$ cat config.mk
export PLATFORM = ihp-sg13g2
export DESIGN_NAME = serial_addsub
export DESIGN_NICKNAME = d
export VERILOG_FILES = /design/src/rtl/serial_addsub.sv
export SDC_FILE = /design/constraint.sdc
export NUM_CORES = 1
export LEC_CHECK = 0
export ABC_AREA = 1
export BUFFER_PORTS_ARGS = -buffer_cell sg13g2_buf_4
export CAP_MARGIN = 20
export CORE_UTILIZATION = 30
export DETAILED_ROUTE_END_ITERATION = 7
export SLEW_MARGIN = 5
export SYNTH_ARGS = -nofsm -noshare
export SYNTH_HDL_FRONTEND = slang
export SYNTH_SLANG_ARGS = --single-unit
$ cat constraint.sdc
create_clock -name clk -period 1.9 [get_ports clk]
set_clock_uncertainty 0.1 [all_clocks]
set_input_delay 0.19 -clock clk [delete_from_list [all_inputs] [get_ports clk]]
set_output_delay 0.19 -clock clk [all_outputs]
set_load 0.1 [all_outputs]
$ cat src/rtl/serial_addsub.sv
`default_nettype none
// ============================================================================
// Module      : serial_addsub
// Description : Bit-serial unsigned adder/subtractor. A single full-adder /
//               full-subtractor cell and a carry/borrow flop process WIDTH-bit
//               operands LSB first, one bit per clock, behind a
//               start/busy/done handshake. Result and carry-out are
//               registered and held until the next completion.
// Ports       : clk     - clock, rising edge
//               rst     - synchronous reset, active-high
//               start   - request, sampled only in IDLE or DONE
//               mode    - 0 = add (a+b), 1 = subtract (a-b), latched on start
//               a, b    - WIDTH-bit operands, latched on start
//               busy    - high while bits are being processed
//               done    - one-cycle pulse, result/cout valid
//               result  - sum or difference (modulo 2^WIDTH)
//               cout    - add: carry-out, sub: borrow-out (a < b)
// Config      : SERIAL_ADDSUB_SAT_EN - when defined, the result saturates on
//               completion (add overflow -> all ones, sub borrow -> zero);
//               cout still reports the raw carry/borrow.
// Revision    : 1.0 - initial release
// ============================================================================
module serial_addsub #(
  parameter int WIDTH = 8
) (
  input  logic             clk,
  input  logic             rst,
  input  logic             start,
  input  logic             mode,
  input  logic [WIDTH-1:0] a,
  input  logic [WIDTH-1:0] b,
  output logic             busy,
  output logic             done,
  output logic [WIDTH-1:0] result,
  output logic             cout
);

  localparam int CW = $clog2(WIDTH);
  localparam logic [CW-1:0] C_LAST_BIT = CW'(WIDTH - 1);

  typedef enum logic [1:0] {
    ST_IDLE  = 2'd0,
    ST_SHIFT = 2'd1,
    ST_DONE  = 2'd2
  } state_t;

  state_t           state_q, state_d;
  logic [WIDTH-1:0] a_q, a_d;
  logic [WIDTH-1:0] b_q, b_d;
  logic             mode_q, mode_d;
  logic [WIDTH-1:0] sh_q, sh_d;
  logic [CW-1:0]    cnt_q, cnt_d;
  logic             carry_q, carry_d;
  logic [WIDTH-1:0] result_q, result_d;
  logic             cout_q, cout_d;

  // Operands are shifted right each bit, so the cell always looks at bit 0.
  logic             ai;
  logic             bi;
  logic             sum_bit;
  logic             carry_nx;
  logic [WIDTH-1:0] sh_next;
  logic [WIDTH-1:0] res_final;

  assign ai      = a_q[0];
  assign bi      = b_q[0];
  // Sum and difference bits share the same XOR; only the carry/borrow differs.
  assign sum_bit = ai ^ bi ^ carry_q;
  assign carry_nx = mode_q ? ((~ai & bi) | (carry_q & ~(ai ^ bi)))
                           : (( ai & bi) | (carry_q &  (ai ^ bi)));
  // New bit enters at the MSB; after WIDTH shifts bit 0 sits at the LSB.
  assign sh_next = {sum_bit, sh_q[WIDTH-1:1]};

`ifdef SERIAL_ADDSUB_SAT_EN
  always_comb begin
    res_final = sh_next;
    if (carry_nx) begin
      res_final = mode_q ? '0 : '1;
    end
  end
`else
  assign res_final = sh_next;
`endif

  always_comb begin
    state_d  = state_q;
    a_d      = a_q;
    b_d      = b_q;
    mode_d   = mode_q;
    sh_d     = sh_q;
    cnt_d    = cnt_q;
    carry_d  = carry_q;
    result_d = result_q;
    cout_d   = cout_q;

    unique case (state_q)
      ST_IDLE, ST_DONE: begin
        state_d = ST_IDLE;
        if (start) begin
          state_d = ST_SHIFT;
          a_d     = a;
          b_d     = b;
          mode_d  = mode;
          carry_d = 1'b0;
          cnt_d   = '0;
        end
      end
      ST_SHIFT: begin
        a_d     = a_q >> 1;
        b_d     = b_q >> 1;
        sh_d    = sh_next;
        carry_d = carry_nx;
        if (cnt_q == C_LAST_BIT) begin
          state_d  = ST_DONE;
          result_d = res_final;
          cout_d   = carry_nx;
          cnt_d    = '0;
        end else begin
          cnt_d = cnt_q + CW'(1);
        end
      end
      default: state_d = ST_IDLE;
    endcase
  end

  always_ff @(posedge clk) begin
    if (rst) begin
      state_q  <= ST_IDLE;
      a_q      <= '0;
      b_q      <= '0;
      mode_q   <= 1'b0;
      sh_q     <= '0;
      cnt_q    <= '0;
      carry_q  <= 1'b0;
      result_q <= '0;
      cout_q   <= 1'b0;
    end else begin
      state_q  <= state_d;
      a_q      <= a_d;
      b_q      <= b_d;
      mode_q   <= mode_d;
      sh_q     <= sh_d;
      cnt_q    <= cnt_d;
      carry_q  <= carry_d;
      result_q <= result_d;
      cout_q   <= cout_d;
    end
  end

  assign busy   = (state_q == ST_SHIFT);
  assign done   = (state_q == ST_DONE);
  assign result = result_q;
  assign cout   = cout_q;

endmodule
`default_nettype wire

After elaboration in Yosys (flattened, before gate mapping)
Cells that the tools add are included.
{"block": "classes", "n_addsub": 1, "n_eq_ne": 5, "mux": 13, "bitwise": 10, "reduce_logical": 6}
{"cell": "8-bit one-hot mux with 2 select lines", "n": 2}
{"cell": "8-bit 2-to-1 mux", "n": 2}
{"cell": "3-bit 2-to-1 mux", "n": 2}
{"cell": "3-bit one-hot mux with 2 select lines", "n": 1}
{"cell": "2-bit AND reduction", "n": 3}
{"cell": "1-bit AND", "n": 4}
{"cell": "2-bit one-hot mux with 2 select lines", "n": 1}
{"cell": "3-bit by 1-bit adder with 3-bit output (second input constant)", "n": 1}
{"cell": "3-bit equality test (second input constant)", "n": 1}
{"cell": "1-bit 2-to-1 mux", "n": 3}
{"cell": "2-bit by 1-bit equality test with 1-bit output (second input constant)", "n": 1}
{"cell": "2-bit equality test (second input constant)", "n": 1}
{"cell": "2-bit logical NOT", "n": 1}
{"cell": "2-bit 2-to-1 mux", "n": 1}
{"cell": "2-bit by 1-bit inequality test with 1-bit output (second input constant)", "n": 1}
{"cell": "2-bit inequality test (second input constant)", "n": 1}
{"cell": "1-bit NOT", "n": 2}
{"cell": "1-bit OR", "n": 2}
{"cell": "1-bit one-hot mux with 2 select lines", "n": 1}
{"cell": "2-bit nonzero test", "n": 1}
{"cell": "2-bit OR reduction", "n": 1}
{"cell": "1-bit XOR", "n": 2}
{"block": "totals", "output_inout_bits": 11, "wordCells": 44, "regBits": 40, "input_bits": 20}

Longest topological paths before layout
Gate-level depths: netlist of the first run.
{"block": "depth", "ltp_word": 6, "ltp_mapped": 7, "mapped_depth_nobuf": 7}

Worst setup path after synthesis of the first run
Ideal clock, no wire load.
{"block": "synth_path", "path_type": "register -> output", "from": "register state_q[1]", "to": "output done", "path_stages_with_launch": 3, "arrival_time_ps": 816, "setup_slack_ps": 794, "required_time_ps": 1610, "path_buffers": 0, "path_cell_list": "dfrbpq_1 -> inv_4 -> nor2_1"}
{"block": "synth_via", "elab_chain_len": 1}
{"item": "start: declaration", "line_no": "47", "rtl": "state_t state_q, state_d;"}
{"item": "start signal: assignment", "line_no": "138", "rtl": "state_q <= state_d;"}
{"item": "2-bit equality test", "line_no": "151", "rtl": "assign done = (state_q == ST_DONE);"}
{"item": "end: declaration", "line_no": "33", "rtl": "output logic done,"}
Every way passes these cells.

Worst setup path in the final report of the first run
{"block": "layout_path", "from": "register state_q[0]", "to": "output busy"}
{"block": "layout_via", "elab_chain_len": 1}
{"item": "2-bit by 1-bit equality test with 1-bit output", "line_no": "150", "rtl": "assign busy = (state_q == ST_SHIFT);"}
{"item": "end: declaration", "line_no": "32", "rtl": "output logic busy,"}
Every way passes these cells.

==> summary by stage, run 1 <==
Place
The weighted congestion reported at the end of routability-driven placement is roughly 0.49. The worst slack after detailed placement is a little over 600 ps. After legalization and detailed placement, the total HPWL measured ~4.4 mm.

The port buffer count is 30.

GRT
The total global-route track usage is 0.0426. The total overflow left after global routing is 0. The pin count of the biggest net entering global routing is 9. The initial antenna violation count is 0. The first global-routing pass estimated roughly 9.4 mm of wire. The number of global-route vias before repair came to 1632.

Floorplan
The flow inserted 0 tap cells. 31 I/O pins were placed. Row generation in the floorplan step produced 27 rows. For this configuration, the core starts out at a cell density of 0.314. The overall die height is roughly 140 um. The width of the chip is about 140 um. The area of the die is between 20000 and 25000 um^2. The floorplan core area is ~11000 um^2.

Timing
The final period demand of the worst path is around 1400 ps. The total count of max-transition violations in the final report is 0. The upper clock frequency limit is 712 MHz. Dividing the final minimum period by the clock period gives 0.740. The final sum of negative setup slack is 0 ps. In the post-route analysis, the smallest setup slack over all paths is between 400 and 500 ps. At the pin with the least slew margin, the transition time is 184 ps. Setup repair after global routing left no endpoint under its margin. The final number of hold-violating endpoints is 0. The remaining max-slew budget at the tightest pin is 0.926.

The worst-case hold slack is 29.2 ps. The number of endpoints failing setup at the final stage is 0. The max-fanout violation count is 0.

CTS
The number of resized instances in the post-cts repair step is 0. The post-CTS repair timing setup buffer count is 0. The clock drives 39 sinks. The TritonCTS clock tree is done. Counting along the longest clock path gives a buffer depth of 2. In this run the number of H-tree levels came out at 3. The cell at the root of the clock tree is sg13g2_buf_4.

The number of clock buffers added by TritonCTS is 9. The clock-pin slew on the worst setup and hold paths is roughly 40 ps. Buffers inserted to repair hold after CTS numbered 0. For the worst-skew pair, the clock arrives at the later sink with an insertion delay of around 220 ps.

Cells and area
The final core utilization is 0.385. In the final layout, the share of cells above drive strength 1 is 0.215. At the end of the flow, the number of nets in the layout was 296. Compared with the post-synthesis result, the final layout area differs by 22.5%. The final-layout fill cell count is 702. The antenna cell count is 0.

Drt
For this block, the routed nets add up to ~5.7 mm of wire. In this run the remaining antenna-violating nets after routing total 0. For this block, the initial DRC count from the detailed router was around 100. Summing over every cut layer, the via total after detailed routing is ~1400. After detailed routing, the number of remaining DRC violations is 0.

The number of vias per cell is around 5.2. For this run, the detailed router's first-pass iteration total came to 4. The routed wire length per instance is 20.7 um.

Min path
The terminating pin of the worst hold path is b_q[7]$_SDFFE_PP0P_. The cell count of the worst hold path is 2. The class of the tightest hold or removal check is input pin to flip-flop. The worst hold path startpoint is rst.

Setup path
The required time of the critical path is between 1500 and 2000 ps. The worst setup path is captured at a primary output. STA classifies the critical path startpoint as a flip-flop. Counting cells, the worst reg-to-reg path comes to 7. The worst register-to-register path ends at b_q[0]$_SDFFE_PP0P_.

By startpoint and endpoint, the worst setup path is classified as flip-flop to primary output. The maximum fanout along the worst path is 8. The launching point of the worst reg2reg path is state_q[1]$_SDFFE_PP0P_. Data arrives at the worst endpoint at approximately 1100 ps. The register-to-register setup slack is 580 ps.

Power and ir drop
For this design the static power due to leakage is about 430 nW. Power comes to 1.70 mW. Power spread over the standard cell area amounts to 408 nW/um^2. The worst supply voltage drop on vdd is between 0.005 and 0.006 V.

Status
The run finished with clean final reports.

Synthesis
The synthesis-stage register bit count is 39. After synthesis, the cell types taking the most area are sg13g2_dfrbpq_1 56%, sg13g2_o21ai_1 11%, sg13g2_a21oi_1 5.3%. The netlist uses 22 different library cells. For this run, the register share of the synthesized area comes to 0.562. The cell accounting for the most synthesized area is sg13g2_dfrbpq_1. A synthesized cell averages between 15 and 20 um^2. The cell count after synthesis is between 150 and 200. For this run, the number of Yosys warnings is 1. The share of synthesized area in the top cell type comes to 0.562. In this run the cell area of the synthesized design comes to ~3400 um^2.

Flow run
The tool flagged a number of max-cap violations equal to 0.
## logic make-up after synthesis
logic type | after synthesis | synth area share
AOI/OAI and AO/OA | 62 | 0.166
and+or+nand+nor | 60 | 0.170
DFF | 39 | 0.562
buffers and inverters | 29 | 0.0917
xor gates and xnor gates | 2 | 0.00853
other | 1 | 0.00213
## flip-flops by register name (all words and copies together), names as in the netlist
signal,count
sh_q,7
carry_q,1
mode_q,1
b_q,8
state_q,2
a_q,8
cout,1
cnt_q,3
result,8
## cells in the mapped netlist
cell and n:
sg13g2_a21oi_1 20, sg13g2_a22oi_1 2, sg13g2_buf_1 3, sg13g2_buf_4 4, sg13g2_buf_8 5, sg13g2_dfrbpq_1 39, sg13g2_inv_1 13, sg13g2_inv_4 4
sg13g2_nand2_1 12, sg13g2_nand2_2 5, sg13g2_nand2b_1 1, sg13g2_nand2b_2 1, sg13g2_nand3_1 7, sg13g2_nor2_1 16, sg13g2_nor2_2 1, sg13g2_nor2b_2 1
sg13g2_nor3_1 8, sg13g2_nor3_2 7, sg13g2_nor4_2 1, sg13g2_o21ai_1 40, sg13g2_tiehi 1, sg13g2_xnor2_1 2
## final cells by class
cell class	count	area, um^2	area share
clock buffer	9	131	0.0313
tie	39	283	0.0679
sequential	39	1910	0.458
timing repair buffer	46	552	0.132
multi-input combinational	124	1170	0.281
clock inverter	1	5.44	0.00131
inverter	17	114	0.0274
## how the worst max path moves through the flow
stage	start	end	slack (ps)	cells after the start
after floorplan	state_q[1]$_SDFFE_PP0P_	done	790	2
final	state_q[0]$_SDFFE_PP0P_	busy	490	5
after detailed placement	state_q[1]$_SDFFE_PP0P_	b_q[2]$_SDFFE_PP0P_	600	7
after CTS	state_q[0]$_SDFFE_PP0P_	busy	470	5
after global placement	state_q[1]$_SDFFE_PP0P_	b_q[3]$_SDFFE_PP0P_	620	7
after global routing	state_q[0]$_SDFFE_PP0P_	busy	390	5
## worst max-delay path, cell delays in order (launching register included)
cell and delay, ps:
sg13g2_dfrbpq_1 210, sg13g2_nand2_2 80, sg13g2_inv_4 40, sg13g2_buf_1 160, sg13g2_buf_1 190, sg13g2_buf_4 210
## layout by cell type (no fill, tap or decap)
cell type        netlist  final
sg13g2_a22oi_1         2      2
sg13g2_buf_1           3     16
sg13g2_nor2b_2         1      1
sg13g2_dfrbpq_1       39     39
sg13g2_nand2b_1        1      1
sg13g2_inv_1          13     14
sg13g2_a21oi_1        20     20
sg13g2_nor4_2          1      1
sg13g2_nand2b_2        1      1
sg13g2_nor3_1          8      8
sg13g2_o21ai_1        40     40
sg13g2_nand2_1        12     12
sg13g2_nor2_1         16     16
sg13g2_buf_4           4     39
sg13g2_nor3_2          7      7
sg13g2_nand3_1         7      7
sg13g2_inv_4           4      4
sg13g2_tiehi           1     39
sg13g2_nor2_2          1      1
sg13g2_xnor2_1         2      2
sg13g2_nand2_2         5      5
## metal layers
layer | up-vias | global-route usage | wire length, um
Metal1 | 804 | - | -
Metal2 | 626 | 0.103 | 3090
Metal3 | 13 | 0.0708 | 2510
Metal4 | 0 | 0 | 74
Metal5 | - | 0 | 0
## stage by stage
| stage | instances | cell area (um^2) |
|---|---|---|
| 2_1_floorplan | 231 | 3680 |
| 6_report | 275 | 4170 |
| 4_1_cts | 275 | 4170 |
| 3_5_place_dp | 265 | 4030 |
| 3_3_place_gp | 265 | 4030 |
| 5_1_grt | 275 | 4170 |
## where the power goes
| part | total, mW | internal (mW) | switching (mW) |
|---|---|---|---|
| clock | 0.357 | 0.175 | 0.181 |
| sequential | 1.19 | 1.17 | 0.0192 |
| combinational | 0.153 | 0.0596 | 0.0938 |
No activity file was read; power rests on OpenSTA's default activity.
==> inputs of run 2 (changes only) <==
clock period = 1.2 ns   (was 1.9 ns; I/O delays follow)
==> run 2 against run 1 <==
  * Setup slack got worse by 350 ps
  * Die area is the same
  * First-iteration DRC count decreased by 48%
  * Count of clock-buffer cells in the layout is the same
  * Largest power group unchanged
==> summary by stage, run 2 (same netlist as run 1, synthesis figures left out) <==
Cells and area
In the layout the commonest cells are 40 x sg13g2_o21ai_1, 39 x sg13g2_dfrbpq_1, 39 x sg13g2_tiehi, 39 x sg13g2_buf_4, 20 x sg13g2_a21oi_1. The leading cell type in the layout, fill and taps excluded is sg13g2_o21ai_1. The final layout net count was 301 (+1.7%). The number of standard cells in the layout, taps in and fillers out is 280 (+1.8%).

The area growth from synthesis to layout is 24.9%. The antenna cell count is 0 (unchanged). The proportion of layout cells with a drive suffix above 1 is 0.211 (-0.00383).

Floorplan
The width of the chip is 141 um (unchanged). The area of the die is 20000 um^2 (unchanged). The count of standard-cell rows came to 27 (unchanged). The overall die height is 141 um (unchanged). The floorplan core area is 10800 um^2 (unchanged). The well tap count is 0 (unchanged). The boundary pin count is 31 (unchanged).

The starting density of the core was 0.314 (unchanged).

CTS
The depth of the CTS H-tree is 3 (unchanged). TritonCTS built the clock tree. The total number of clock tree sinks is 39 (unchanged).

The number of buffers on the longest clock path is 2 (unchanged). The insertion delay of the later-clocked pin in the worst-skew pair came to 230 ps (about the same). The clock-pin slew on the worst setup and hold paths is 40 ps (about the same). The clock buffer count from CTS was 9 (unchanged). The post-CTS repair timing setup buffer count is 0 (unchanged).

The cell sitting at the root of the clock tree is a sg13g2_buf_4. The number of resized instances in the post-cts repair step came to 0 (unchanged).

GRT
The first-pass GRT wire length is 9.04 mm (-3.8%). The pin count of the biggest net entering global routing is 9 (unchanged). The initial antenna violation count is 0 (unchanged). The overflow left after global routing came to 0 (unchanged).

The total global-route track usage came to 0.0417 (-0.000862). The number of global-route vias before repair was 1526 (-6.5%).

Setup path
The register-to-register setup slack is 170 ps (-410 ps). The worst setup path is launched from an input pin. The required time of the critical path came to 1190 ps (-420 ps). The maximum fanout along the worst path is 8 (unchanged). Traced cell by cell, the critical path runs through dlygate4sd3_1, buf_4, inv_4, buf_1, nand2_2, o21ai_1. The worst endpoint data arrival time came to 1050 ps (-70 ps). The number of buffer and inverter instances along the worst setup path is 4 (unchanged). The family with the most delay on the worst path is buffers and inverters. The highest-delay cell along the critical path is sg13g2_dlygate4sd3_1.

The delay contributed by the slowest stage of the critical path came to 370 ps (+160 ps). The critical path is of the input pin to flip-flop type. STA classifies the critical path endpoint as a flip-flop.

Min path
The class of the tightest hold or removal check is input pin to flip-flop.

Timing
The final sum of negative setup slack is 0 ps (unchanged). The remaining max-slew budget at the tightest pin was 0.929 (+0.00235). The transition at the pin with the smallest max-transition slack is 179 ps (-5.89 ps).

Dividing the final minimum period by the clock period gives 0.878. The max-fanout violation count is 0 (unchanged). The worst-case hold slack is 11.2 ps (-18.0 ps). The total count of max-transition violations in the final report is 0 (unchanged). The final critical-path setup slack is 147 ps (-348 ps). Setup repair after global routing left no endpoint under its margin.

For the finished layout, the period the worst path requires is between 1000 and 1500 ps. The upper clock frequency limit is between 900 and 1000 MHz. The number of endpoints failing setup at the final stage is 0 (unchanged). The final number of hold-violating endpoints is 0 (unchanged).

Drt
The total DRC errors in the routed layout is 0 (unchanged). The detailed-route via count is 1464 (+1.5%). The wire length reported by the detailed router came to 5.68 mm (about the same). The number of vias per cell is 5.23 (-0.36%). The number of violations reported at the end of detailed-routing iteration 0 is 53 (-48%). The antenna violation net count after detailed routing was 0 (unchanged). The detailed-routing iteration count for the pre-antenna-repair pass came to 4 (unchanged). The routed wire length per instance came to 20.3 um (-1.7%).

Power and ir drop
The power per cell area is 634 nW/um^2 (+55%). The switching share of power is 0.171 (-0.00209). The switching power total came to 0.461 mW (+57%). The part of the power in registers is 0.699 (about the same). The leakage power figure is 429 nW (-0.73%). The share of total power in the clock network was 0.207 (-0.003). The worst supply voltage drop on vdd is 0.00363 V (-35%). The combinational share of power is 0.093 (+0.003). The internal power was 2.23 mW (+59%).

Status
The run finished with clean final reports.

Place
The weighted congestion reported at the end of routability-driven placement is 0.481 (-1.9%). The post-detailed-placement half-perimeter wirelength is 4.34 mm (-1.4%). The worst slack after detailed placement is 175 ps (-429 ps). The number of placed instances with taps included is 265 (unchanged). The port buffer count is 30 (unchanged).

Flow run
The number of max-capacitance violations reported is 0 (unchanged).
==> run 2: cell types whose count changed in the layout (fill, tap and decap cells not counted) <==
cell                  delta
sg13g2_dlygate4sd3_1     +5
==> run 2: layout make-up <==
| cell class | instances | area, um^2 |
|---|---|---|
| repair buffers | 51 | 633 |
| flip-flops and latches | 39 | 1910 |
| multi-input cells | 124 | 1170 |
| clock inverters | 1 | 5.44 |
| clock buffers | 9 | 131 |
| tie cells | 39 | 283 |
| fillers | 696 | 6580 |
| inverters | 17 | 114 |
==> run 2: per-layer routing <==
metal	wire, um	part of all wire	GRT usage
Metal5	0	0	0
Metal4	54	0.0095	0
Metal3	2460	0.43	0.0641
Metal2	3170	0.56	0.108
==> run 2: per-stage QoR <==
step | area [um^2] | util | power (mW)
3_5_place_dp | 4030 | 0.372 | 2.14
6_report | 4250 | 0.392 | 2.69
4_1_cts | 4230 | 0.391 | 2.71
3_3_place_gp | 4030 | 0.372 | 2.14
2_1_floorplan | 3680 | - | 2.09
5_1_grt | 4250 | 0.392 | 2.80
==> run 2: worst paths after layout <==
kind / endpoint / from / depth (start not counted)
min reg2reg: result[0]$_SDFFE_PP0P_ / result[0]$_SDFFE_PP0P_ / 2
min: state_q[0]$_SDFFE_PP0P_ / start / 3
max: result[5]$_SDFFE_PP0P_ / rst / 6
max reg2reg: sh_q[4]$_SDFFE_PP0P_ / state_q[1]$_SDFFE_PP0P_ / 6
==> run 2: worst min-delay path: cells and delay by family <==
kind | cells | cell delay [ps]
compound gates | 1 | 60
buf+inv | 1 | 60
simple gates | 1 | 70
==> run 2: timing repair <==
item,CTS,global route
hold buffers,4,1
setup endpoints to repair,0,0
hold endpoints to repair,5,1
==> run 2: power groups by stage <==
stage	clock network, mW	logic [mW]	registers [mW]
finish	0.559	0.252	1.88
global placement	0	0.241	1.90
global route	0.630	0.283	1.89
detailed placement	0	0.240	1.90
floorplan	0	0.191	1.90
CTS	0.579	0.250	1.88
==> inputs of run 3 (changes only) <==
PLACE_DENSITY = 0.49   (was default)
==> run 3 against run 2 <==
  * Design area is 1.4% higher
  * Setup slack worse by 44 ps
  * Routed wire length is 8.2% higher
  * Power is 1.0% higher
  * Utilization is 0.55 points higher
  * Combinational power is 5% higher
  * Clock power is 3% higher
  * Critical endpoint is now busy
  * Highest routed layer unchanged
  * Sequential cell count stayed put
==> summary by stage, run 3 (same netlist as run 1, synthesis figures left out) <==
Cells and area
The library cells used most frequently in the layout, excluding fill and tap cells, are 40 x sg13g2_o21ai_1, 39 x sg13g2_dfrbpq_1, 39 x sg13g2_tiehi, 38 x sg13g2_buf_4, 20 x sg13g2_a21oi_1. The area of the multi-input gates came to 1170 um^2 (unchanged). The final-layout fill cell count is 708 (+1.7%).

The proportion of layout cells with a drive suffix above 1 is 0.220 (+0.00957). Compared with the post-synthesis result, the final layout area differs by 26.7%. The antenna cell count is 0 (unchanged). The footprint of the flip-flops and latches is 1910 um^2 (unchanged).

The total non-filler cell area in the finished layout came to 4310 um^2 (+1.4%). Leaving out fill and tap cells, the most frequent cell in the layout is sg13g2_o21ai_1. The final layout net count is 307 (+2.0%).

Place
The weighted congestion reported at the end of routability-driven placement came to 0.454 (-5.5%). The placed standard-cell area was 4060 um^2 (+0.67%). The post-detailed-placement half-perimeter wirelength is 4.79 mm (+10%). The port buffer count was 30 (unchanged).

Floorplan
The starting density of the core came to 0.314 (unchanged). The width of the chip is 141 um (unchanged). The boundary pin count is 31 (unchanged). The well tap count is 0 (unchanged). The overall die height was 141 um (unchanged).

The count of standard-cell rows is 27 (unchanged). The floorplan core area is 10800 um^2 (unchanged). The area of the die is 20000 um^2 (unchanged).

GRT
The overflow left after global routing is 0 (unchanged). The initial antenna violation count came to 0 (unchanged). The pin count of the biggest net entering global routing is 9 (unchanged). The total global-route track usage is 0.0452 (+0.00345). The first-pass GRT wire length is 9.82 mm (+8.7%). The number of global-route vias before repair came to 1572 (+3.0%).

Timing
The final sum of negative setup slack is 0 ps (unchanged). The max-fanout violation count is 0 (unchanged). The transition at the pin with the smallest max-transition slack is 181 ps (+2.26 ps). The final period demand of the worst path came to 1100 ps (+44.5 ps). The number of endpoints failing setup at the final stage came to 0 (unchanged). The upper clock frequency limit is 911 MHz (-4.1%). The final number of hold-violating endpoints is 0 (unchanged). The final worst-path cycle share is 0.915 (+0.0370). The remaining max-slew budget at the tightest pin is 0.928 (about the same). The total count of max-transition violations in the final report was 0 (unchanged).

Setup repair after global routing left no endpoint under its margin.

Setup path
The required time of the critical path was 980 ps (-210 ps). The worst setup path endpoint is busy. Among the stages of the critical path, the cell type that occurs most often is sg13g2_inv_4. The worst endpoint data arrival time is 880 ps (-170 ps). The startpoint identified for the worst register-to-register timing path is cnt_q[0]$_SDFFE_PP0P_. The family with the most delay on the worst path is buffers and inverters. The count of cells along the worst register-to-register path was 6 (unchanged).

The maximum fanout along the worst path is 8 (unchanged). The critical path starts at state_q[1]$_SDFFE_PP0P_. Walking the worst path, the cells encountered are inv_4, nand2_2, inv_4, buf_2, buf_8. The worst register-to-register path ends at result[0]$_SDFFE_PP0P_.

The type of the worst setup path is flip-flop to primary output. The delay contributed by the slowest stage of the critical path is 190 ps (-180 ps). The startpoint type of the worst setup path is a flip-flop. The number of buffer and inverter instances along the worst setup path is 4 (unchanged). The register-to-register setup slack is 170 ps (about the same). The depth of the critical timing path with buffers and inverters included is 5 (-1). The type of destination of the critical path is a primary output. The highest-delay cell along the critical path is sg13g2_dfrbpq_1.

Min path
The path class of the tightest hold or removal check is input pin to flip-flop.

Drt
The detailed-routing iteration count for the pre-antenna-repair pass is 3 (-1). The antenna violation net count after detailed routing was 0 (unchanged). The routed wire length per instance came to 21.5 um (+6.0%). The number of violations reported at the end of detailed-routing iteration 0 is 37 (-30%).

The number of vias per cell is 5.19 (-0.69%). The total DRC errors in the routed layout is 0 (unchanged). The wire length reported by the detailed router is 6.15 mm (+8.2%). The detailed-route via count is 1485 (+1.4%).

Power and ir drop
The final total power is 2.72 mW (+1.0%). The worst supply voltage drop on vdd came to 0.00609 V (+68%). The leakage power figure is 423 nW (-1.3%). The power per cell area is 632 nW/um^2 (-0.41%).

Status
The flow ran to the end, and the final reports show no timing, DRC or antenna violations.

CTS
CTS placed an instance of sg13g2_buf_4 at the clock tree root. The depth of the CTS H-tree is 3 (unchanged). TritonCTS built the clock tree.

The clock buffer count from CTS is 9 (unchanged). The clock-pin slew on the worst setup and hold paths is 40 ps (about the same). The number of buffers on the longest clock path came to 2 (unchanged). The total number of clock tree sinks is 39 (unchanged). The insertion delay of the later-clocked pin in the worst-skew pair is 230 ps (about the same).

Flow run
The number of max-capacitance violations reported is 0 (unchanged).
-- run 3: cell count changes in the layout (fill, tap and decap cells not counted), sizes merged --
cell / change
buf: +6
-- run 3: what timing repair did --
action / in CTS / in global routing
setup buffers: 0 / 3
hold buffers: 4 / 1
endpoints found under the hold margin: 5 / 1
gates resized for setup: 2 / 0
pin swaps: 0 / 1
endpoints found under the setup margin: 1 / 1
-- run 3: worst min path at each step --
stage	from	end	depth (start not counted)
CTS	a[2]	a_q[2]$_SDFFE_PP0P_	3
detailed placement	a_q[6]$_SDFFE_PP0P_	a_q[5]$_SDFFE_PP0P_	2
global placement	rst	carry_q$_SDFFE_PP0P_	2
global route	a[2]	a_q[2]$_SDFFE_PP0P_	3
floorplan	rst	carry_q$_SDFFE_PP0P_	1
finish	b[1]	b_q[1]$_SDFFE_PP0P_	3
-- run 3: routing by layer --
layer | vias up | wire, um | GRT usage
Metal4 | 0 | 15 | 0
Metal3 | 2 | 2740 | 0.0753
Metal2 | 654 | 3400 | 0.109
Metal1 | 829 | - | -
Metal5 | - | 0 | 0
-- run 3: through the flow --
step                utilization  hold WS, ps  setup WS [ps]  cells
floorplan                     -         72.7            164    231
detailed placement        0.375          187            166    268
finish                    0.398         18.5            102    286
CTS                       0.395         8.90           55.5    282
global route              0.398         5.39           10.3    286
global placement          0.375          184            180    268
-- run 3: where the power goes --
part           internal [mW]  switching (mW)
Clock                  0.277           0.296
Combinational          0.112           0.153
Sequential              1.85          0.0307
Total                   2.24           0.479
-- run 3: layout make-up --
class	instances	share of cell area
clock inverter	1	0.00126
timing repair buffer	57	0.161
clock buffer	9	0.0303
multi-input combinational	124	0.272
sequential	39	0.443
inverter	17	0.0265
tie	39	0.0657
-- run 3: worst register-to-register path, delay by kind of cell, from the launching register on --
kind,cells,stage delay (ps)
DFF,1,220
AOI/OAI and AO/OA,2,160
and+or+nand+nor,3,270
buffers and inverters,1,160
